--- src/rtl/mem_access_arbiter_pkg.sv ---
// Shared definitions for the memory access arbiter: FSM states, grant ids
// and the fixed-priority request selector.
package mem_access_arbiter_pkg;

  localparam int CNT_W = 4;

  typedef enum logic [1:0] {
    ARB_IDLE   = 2'd0,
    ARB_ACCESS = 2'd1,
    ARB_RESP   = 2'd2
  } arb_state_t;

  typedef enum logic [1:0] {
    GNT_NONE = 2'd0,
    GNT_IF   = 2'd1,
    GNT_EX   = 2'd2,
    GNT_LD   = 2'd3
  } gnt_id_t;

  // Execute beats fetch beats loader; the loader only runs while the CPU is idle.
  function automatic gnt_id_t prio_select(input logic ex_req,
                                          input logic if_req,
                                          input logic ld_req);
    gnt_id_t sel;
    sel = GNT_NONE;
    if (ex_req) begin
      sel = GNT_EX;
    end else if (if_req) begin
      sel = GNT_IF;
    end else if (ld_req) begin
      sel = GNT_LD;
    end
    return sel;
  endfunction

endpackage

--- src/rtl/mem_wait_counter.sv ---
// Loadable down-counter that times the RAM access phase; zero marks the
// last access cycle.
module mem_wait_counter
  import mem_access_arbiter_pkg::*;
(
  input  logic             clk,
  input  logic             rst_n,
  input  logic             load,
  input  logic [CNT_W-1:0] load_val,
  input  logic             dec,
  output logic             zero
);

  logic [CNT_W-1:0] count;

  // Saturates at zero so a stray decrement can never wrap to 15.
  always_ff @(posedge clk or negedge rst_n) begin
    if (!rst_n) begin
      count <= '0;
    end else if (load) begin
      count <= load_val;
    end else if (dec && (count != '0)) begin
      count <= count - {{(CNT_W-1){1'b0}}, 1'b1};
    end
  end

  assign zero = (count == '0);

endmodule

--- src/rtl/mem_access_arbiter.sv ---
// Single-port RAM arbiter: grants one of fetch/execute/loader per access,
// holds the RAM for WAIT_CYC cycles, then pulses that requester's done.
module mem_access_arbiter
  import mem_access_arbiter_pkg::*;
#(
  parameter int AW       = 8,
  parameter int DW       = 8,
  parameter int WAIT_CYC = 2
) (
  input  logic          clk,
  input  logic          rst_n,
  input  logic          if_req,
  input  logic [AW-1:0] if_addr,
  output logic          if_done,
  input  logic          ex_req,
  input  logic          ex_we,
  input  logic [AW-1:0] ex_addr,
  input  logic [DW-1:0] ex_wdata,
  output logic          ex_done,
  input  logic          ld_req,
  input  logic [AW-1:0] ld_addr,
  input  logic [DW-1:0] ld_wdata,
  output logic          ld_done,
  output logic          mem_en,
  output logic          mem_we,
  output logic [AW-1:0] mem_addr,
  output logic [DW-1:0] mem_wdata,
  input  logic [DW-1:0] mem_rdata,
  output logic [DW-1:0] rdata,
  output logic          busy
);

  localparam logic [CNT_W-1:0] WAIT_LOAD = CNT_W'(WAIT_CYC - 1);

  arb_state_t    state, state_next;
  gnt_id_t       grant, gnt_q;
  logic          grant_start;
  logic          cnt_load, cnt_dec, cnt_zero;
  logic [AW-1:0] addr_q;
  logic [DW-1:0] wdata_q;
  logic          we_q;

  // Requests are only looked at in IDLE, so nothing can pre-empt an access.
  assign grant       = (state == ARB_IDLE) ? prio_select(ex_req, if_req, ld_req) : GNT_NONE;
  assign grant_start = (grant != GNT_NONE);

  always_ff @(posedge clk or negedge rst_n) begin
    if (!rst_n) begin
      state <= ARB_IDLE;
    end else begin
      state <= state_next;
    end
  end

  always_comb begin
    state_next = state;
    cnt_load   = 1'b0;
    cnt_dec    = 1'b0;
    case (state)
      ARB_IDLE: begin
        if (grant_start) begin
          state_next = ARB_ACCESS;
          cnt_load   = 1'b1;
        end
      end
      ARB_ACCESS: begin
        if (cnt_zero) begin
          state_next = ARB_RESP;
        end else begin
          cnt_dec = 1'b1;
        end
      end
      ARB_RESP: begin
        state_next = ARB_IDLE;
      end
      default: begin
        state_next = ARB_IDLE;
      end
    endcase
  end

  mem_wait_counter u_wait_counter (
    .clk      (clk),
    .rst_n    (rst_n),
    .load     (cnt_load),
    .load_val (WAIT_LOAD),
    .dec      (cnt_dec),
    .zero     (cnt_zero)
  );

  // Fetch never writes, so its grant leaves the write-data latch untouched.
  always_ff @(posedge clk or negedge rst_n) begin
    if (!rst_n) begin
      gnt_q   <= GNT_NONE;
      addr_q  <= '0;
      wdata_q <= '0;
      we_q    <= 1'b0;
    end else if (grant_start) begin
      gnt_q <= grant;
      case (grant)
        GNT_EX: begin
          addr_q  <= ex_addr;
          wdata_q <= ex_wdata;
          we_q    <= ex_we;
        end
        GNT_IF: begin
          addr_q <= if_addr;
          we_q   <= 1'b0;
        end
        GNT_LD: begin
          addr_q  <= ld_addr;
          wdata_q <= ld_wdata;
          we_q    <= 1'b1;
        end
        default: begin
        end
      endcase
    end
  end

  always_ff @(posedge clk or negedge rst_n) begin
    if (!rst_n) begin
      rdata <= '0;
    end else if ((state == ARB_ACCESS) && cnt_zero && !we_q) begin
      rdata <= mem_rdata;
    end
  end

  assign mem_en    = (state == ARB_ACCESS);
  assign mem_we    = mem_en && we_q;
  assign mem_addr  = addr_q;
  assign mem_wdata = wdata_q;
  assign busy      = (state != ARB_IDLE);

  assign if_done = (state == ARB_RESP) && (gnt_q == GNT_IF);
  assign ex_done = (state == ARB_RESP) && (gnt_q == GNT_EX);
  assign ld_done = (state == ARB_RESP) && (gnt_q == GNT_LD);

endmodule

--- config.mk ---
export PLATFORM = ihp-sg13g2
export DESIGN_NAME = mem_access_arbiter
export DESIGN_NICKNAME = d
export VERILOG_FILES = /design/src/rtl/mem_access_arbiter_pkg.sv /design/src/rtl/mem_wait_counter.sv /design/src/rtl/mem_access_arbiter.sv
export SDC_FILE = /design/constraint.sdc
export NUM_CORES = 1
export LEC_CHECK = 0
export ABC_AREA = 1
export BUFFER_PORTS_ARGS = -buffer_cell sg13g2_buf_2
export CORE_AREA = 20 20 105 108
export CTS_BUF_LIST = sg13g2_buf_8
export CTS_CLUSTER_SIZE = 4
export DETAILED_ROUTE_END_ITERATION = 12
export DIE_AREA = 0 0 125 128
export GPL_TIMING_DRIVEN = 0
export PLACE_DENSITY = 0.82
export SYNTH_ARGS = -nofsm -noshare
export SYNTH_HDL_FRONTEND = slang
export SYNTH_HIERARCHICAL = 1
export SYNTH_SLANG_ARGS = --single-unit
export TNS_END_PERCENT = 10
--- constraint.sdc ---
create_clock -name clk -period 2.3 [get_ports clk]
set_input_delay 0.115 -clock clk [delete_from_list [all_inputs] [get_ports clk]]
set_output_delay 0.115 -clock clk [all_outputs]
set_load 0.02 [all_outputs]
==> results of run 1 <==
## synth_stat cells
cell type / number
nand3_1: 31
nand2_2: 4
inv_1: 23
nand2_1: 62
a21oi_1: 1
o21ai_1: 14
buf_4: 2
nor3_2: 1
nor2_1: 16
tiehi: 1
nor2_2: 5
nand2b_1: 26
a21oi_2: 1
nor2b_1: 9
tielo: 1
inv_2: 3
buf_2: 1
dfrbpq_1: 33
buf_8: 3
nor2b_2: 2
nor4_1: 3
## worst max path at each step
stage	startpoint	endpoint	slack, ns	depth (start not counted)
2_1_floorplan	state[0]$_DFFE_PN0P_	u_wait_counter/count[2]$_DFFE_PN0P_	1.28	10
3_3_place_gp	state[0]$_DFFE_PN0P_	mem_wdata[5]$_DFFE_PN0P_	1.24	5
3_5_place_dp	if_req	u_wait_counter/count[2]$_DFFE_PN0P_	0.72	14
4_1_cts	state[0]$_DFFE_PN0P_	u_wait_counter/count[2]$_DFFE_PN0P_	0.79	12
5_1_grt	state[0]$_DFFE_PN0P_	u_wait_counter/count[2]$_DFFE_PN0P_	0.65	12
6_report	state[0]$_DFFE_PN0P_	u_wait_counter/count[2]$_DFFE_PN0P_	0.80	12
## layout make-up
class	instances	share of cell area [%]
tie	4	0.644
clock buffer	9	4.71
buffer	6	2.41
sequential	33	35.9
multi-input combinational	175	33.0
clock inverter	7	0.845
inverter	26	3.26
timing repair buffer	99	19.3
## through the flow
step | util (%) | power (mW) | worst slack [ns] | cells | area [um2]
2_1_floorplan | - | 1.90 | 1.28 | 244 | 3390
3_3_place_gp | 59.0 | 2.22 | 1.24 | 327 | 4140
3_5_place_dp | 60.6 | 2.28 | 0.716 | 343 | 4260
4_1_cts | 64.2 | 2.76 | 0.793 | 359 | 4510
5_1_grt | 64.2 | 2.90 | 0.654 | 359 | 4510
6_report | 64.2 | 2.74 | 0.799 | 359 | 4510
## power groups by stage
| stage | sequential, mW | combinational, mW | clock [mW] |
|---|---|---|---|
| 2_1_floorplan | 1.37 | 0.524 | 0 |
| 3_3_place_gp | 1.26 | 0.959 | 0 |
| 3_5_place_dp | 1.27 | 1.01 | 0 |
| 4_1_cts | 1.27 | 1.02 | 0.476 |
| 5_1_grt | 1.28 | 1.12 | 0.504 |
| 6_report | 1.26 | 1.01 | 0.469 |
## state kept, by name, indices dropped and copies added, names as in the netlist
signal / flops
rdata: 8
mem_addr: 8
state: 2
we_q: 1
u_wait_counter/count: 4
mem_wdata: 8
gnt_q: 2
## kinds of logic (layout without fill, tap and decap cells)
logic type             after synthesis  count (layout)  synth area share (%)
AND/OR/NAND/NOR                    159             159                  39.6
other                                2               4                 0.430
AO/OA/AOI/OAI                       16              16                  4.46
buffers and inverters               32             147                  7.58
flip-flops                          33              33                  47.9
## placed cells by master, fill, tap and decap left out, drive strengths merged
master    n
a21oi     2
buf     114
dfrbpq   33
inv      33
nand2    66
nand2b   26
nand3    31
nor2     21
nor2b    11
nor3      1
nor4      3
o21ai    14
tiehi     1
tielo     3
## per-layer routing
layer	GRT usage (%)	up-vias	share of wire, %
Metal1	-	1014	-
Metal2	21.3	830	61
Metal3	9.52	26	37
Metal4	0	0	2.6
Metal5	0	-	0
## tightest hold or removal path, delay by kind of cell
kind                   cells  cell delay (ns)
buffers and inverters      2             0.09
AOI/OAI and AO/OA          1             0.05
==> qor.yml, run 1 <==
timing.final.max_slew_violations: 0
start_util_pct: 48.0
wl_per_cell_um: 23.1
drive_gt1_share_pct: 31.8
vias: 1870
drt_wl_total_um: 8300
nNetsFinal: 408
synth-warning-count: 4
end_kind: "register"
ctsResizeCount: 0
syn_area_um2: 3370
pwr-share-clk_pct: 17.1
post-route-period-util_pct: 65.3
max-cap-violations: 0
switching_share_pct: 31.3
drt_pass1_iterations: 4
crit-reg2reg-capture: "u_wait_counter/count[2]$_DFFE_PN0P_"
worstSetupPathType: "reg -> reg"
place.gp.congestion: 0.550
max_slew.worst_pin.slew_ns: 0.314
core_area_um2: 7030
p_comb_share_pct: 36.8
synth_top_area_share_pct: 47.9
setup_viol: 0
hpwl_um: 6710
fin_skew_ns: 0.00203
ff_latch_area_um2: 1620
synth_seq_cells: 33
timing.fmax_ghz: 0.666
route.metal3.wl_um: 3040
grt_pass1_wl_um: 12400
crit_path_max_incr_delay_ns: 0.23
track_usage_pct: 7.28
synth_top_area_cell: "dfrbpq_1"
status: "completed"
hold_end: "rdata[6]$_DFFE_PN0P_"
crit_slowest_cell: "dfrbpq_1"
routed-wl-metal4_um: 215
io_buffers: 83
critPathBufInv: 5
die_y_um: 128
hold_ws_ns: 0.116
dieArea_um2: 16000
rsz0062_at_grt: "no"
cts_buffer_depth: 2
min-delay-start: "mem_rdata[6]"
path_max_fanout: 8
cts_buffers: 9
p_int_mw: 1.88
hp-class: "in -> reg"
cp-start-kind: "register"
fin_tns_setup_ns: 0
min_period_ns: 1.50
grt_pass1_vias: 1862
synth.avg_cell_area_um2: 13.9
hold_buffers: 0
seq_power_share_pct: 46.1
p_switching_mw: 0.860
worstSkewPairLatency_ns: 0.17
clk_pin_slew_ns: 0.03
worstReg2RegStart: "state[0]$_DFFE_PN0P_"
n_antenna_cell: 0
ys_types: 21
grt_overflow: 0
drv_fanout: 0
irDropWorstVdd_uv: 5850
synth_area_leaders: "dfrbpq_1 48%, nand2_1 13%, nand3_1 8.3%, nand2b_1 7.0%, o21ai_1 3.8%"
rows: 22
cts_setup_buffers: 0
ys_seq_area_share_pct: 47.9
nWellTaps: 0
cp_common_cell: "nand2_1"
cts_tree: "done"
leakage_nw: 181
antenna_found_initial: 0
viasPerCell: 5.21
cp.arrival_ns: 1.55
hold_depth: 3
synthToLayoutAreaGrowth_pct: 33.6
cts_root_buffer: "buf_8"
finalHoldViolCount: 0
die_x_um: 125
synthCells: 242
metal2_length_um: 5040
cts_max_level: 3
cp_data_required_time_ns: 2.35
reg2reg_setup_slack_ns: 0.80
drt_iter0_markers: 77
grt_max_degree: 9
drt.antenna.violating_nets: 0
cts.sinks: 33
io_pins: 84
ff2ff_path_depth: 12
multi_input_comb_area_um2: 1490
power_density_nw_per_um2: 608
route.detailed.drc: 0
fillers: 400
path_delay_family: "buffers and inverters"
path_cells: "nor2_2 > inv_1 > a21oi_2 > buf_8 > buf_1 > buf_1 > inv_2 > nand2_1 > nor2_1 > nor2b_1 > nand2_1 > nand2_1"
slew_headroom_pct: 87.5
(Power assumes the default switching activity.)
==> inputs of run 2 (changes only) <==
--- a/config.mk
+++ b/config.mk
@@ -7,11 +7,11 @@
 export LEC_CHECK = 0
 export ABC_AREA = 1
 export BUFFER_PORTS_ARGS = -buffer_cell sg13g2_buf_2
-export CORE_AREA = 20 20 105 108
+export CORE_AREA = 20 20 107 110
 export CTS_BUF_LIST = sg13g2_buf_8
 export CTS_CLUSTER_SIZE = 4
 export DETAILED_ROUTE_END_ITERATION = 12
-export DIE_AREA = 0 0 125 128
+export DIE_AREA = 0 0 127 130
 export GPL_TIMING_DRIVEN = 0
 export PLACE_DENSITY = 0.82
 export SYNTH_ARGS = -nofsm -noshare
==> constraint.sdc (replaced) <==
create_clock -name clk -period 1.3 [get_ports clk]
set_input_delay 0.065 -clock clk [delete_from_list [all_inputs] [get_ports clk]]
set_output_delay 0.065 -clock clk [all_outputs]
set_load 0.02 [all_outputs]
==> qor.yml, run 2 (synthesis results as in run 1) <==
status: "completed"
top_usage_layer: "Metal2"
slew_headroom_pct: 87.7
io_pins: 84
cts_buffers: 9
irDropWorstVdd_uv: 11100
drt_wl_total_um: 8290
drt_iter0_markers: 95
max-cap-violations: 0
p_total_mw: 4.84
postLayoutCoreUtil_pct: 60.2
design_area_um2: 4520
drt.antenna.violating_nets: 0
die_y_um: 130
rsz0062_at_grt: "no"
viasPerCell: 5.18
worstSetupPathType: "reg -> reg"
end_kind: "register"
path_max_fanout: 8
finalHoldViolCount: 0
place.gp.congestion: 0.510
track_usage_pct: 7.01
cts.sinks: 33
cp.arrival_ns: 1.24
nNetsFinal: 408
metal3_usage_pct: 9.36
grt_max_degree: 9
core_area_um2: 7510
timing.fmax_ghz: 0.840
max_slew.worst_pin.slew_ns: 0.307
path_cells: "nor2_2 > inv_1 > a21oi_2 > buf_8 > buf_4 > inv_2 > nand2_1 > nor2_1 > nor2b_1 > nand2_1 > nand2_1"
wl_per_cell_um: 23.1
clk_pin_slew_ns: 0.03
die_x_um: 127
rows: 23
min_period_ns: 1.19
worstSkewPairLatency_ns: 0.17
synthToLayoutAreaGrowth_pct: 34.0
cts_root_buffer: "buf_8"
cp-start-kind: "register"
post-route-period-util_pct: 91.6
grt_pass1_wl_um: 12700
io_buffers: 83
grt_overflow: 0
hold_ws_ns: 0.0695
grt_use_metal4_pct: 0.0556
cts_buffer_depth: 2
fillers: 418
route.detailed.drc: 0
drive_gt1_share_pct: 32.9
hold_buffers: 0
hp-class: "in -> reg"
leakage_nw: 215
grt_pass1_vias: 1887
fin_skew_ns: 0.00351
fin_tns_setup_ns: 0
drt_pass1_iterations: 4
crit_slowest_cell: "dfrbpq_1"
cts_tree: "done"
power_density_nw_per_um2: 1070
final_cell_mix: "86 x buf_2, 62 x nand2_1, 32 x dfrbpq_1"
drv_fanout: 0
nWellTaps: 0
cp_data_required_time_ns: 1.35
setup_viol: 0
ctsResizeCount: 2
cts_setup_buffers: 0
cp_common_cell: "nand2_1"
hpwl_um: 6780
crit_path_max_incr_delay_ns: 0.22
layout_commonest_cell: "buf_2"
dieArea_um2: 16500
start_util_pct: 44.9
placed_area_um2: 4270
timing.final.max_slew_violations: 0
cts_max_level: 3
n_antenna_cell: 0
antenna_found_initial: 0
vias: 1861
use_metal2_pct: 19.8
run 2: cell type report:
cell class                 instances  area (um2)  area share, %
clock inverter                     7        38.1          0.843
sequential                        33        1620           35.8
tie                                4        29.0          0.642
inverter                          26         147           3.25
timing repair buffer              99         880           19.5
buffer                             6         109           2.41
clock buffer                       9         212           4.70
multi-input combinational        175        1490           32.9
run 2: power breakdown:
group / switching [mW] / internal [mW]
sequential: 0.176 / 2.07
clock: 0.298 / 0.523
combinational: 1.02 / 0.751
run 2: per-layer routing:
layer   routed length, um  vias up
Metal1                  -     1015
Metal2               4940      816
Metal3               3190       30
Metal4                155        0
Metal5                  0        -
run 2: final timing paths:
path,end,depth (start not counted),startpoint,slack [ns]
max in group asynchronous,mem_wdata[2]$_DFFE_PN0P_,4,rst_n,0.66
max reg2reg,u_wait_counter/count[2]$_DFFE_PN0P_,11,state[1]$_DFFE_PN0P_,0.11
min,rdata[5]$_DFFE_PN0P_,3,mem_rdata[5],0.07
max,u_wait_counter/count[2]$_DFFE_PN0P_,11,state[1]$_DFFE_PN0P_,0.11
min reg2reg,rdata[4]$_DFFE_PN0P_,2,rdata[4]$_DFFE_PN0P_,0.29
min in group asynchronous,rdata[2]$_DFFE_PN0P_,3,rst_n,0.34
run 2: critical path: cells and delay by family, from the launching register on:
kind	cells	cell delay [ns]
buffers and inverters	4	0.39
and+or+nand+nor	6	0.31
AOI/OAI and AO/OA	1	0.14
DFF	1	0.22
run 2: stage by stage:
| step | instances | setup slack, ns |
|---|---|---|
| global placement | 327 | 0.245 |
| detailed placement | 344 | -0.207 |
| floorplan | 244 | 0.279 |
| CTS | 359 | 0.0614 |
| finish | 359 | 0.110 |
| global route | 359 | 0.00525 |
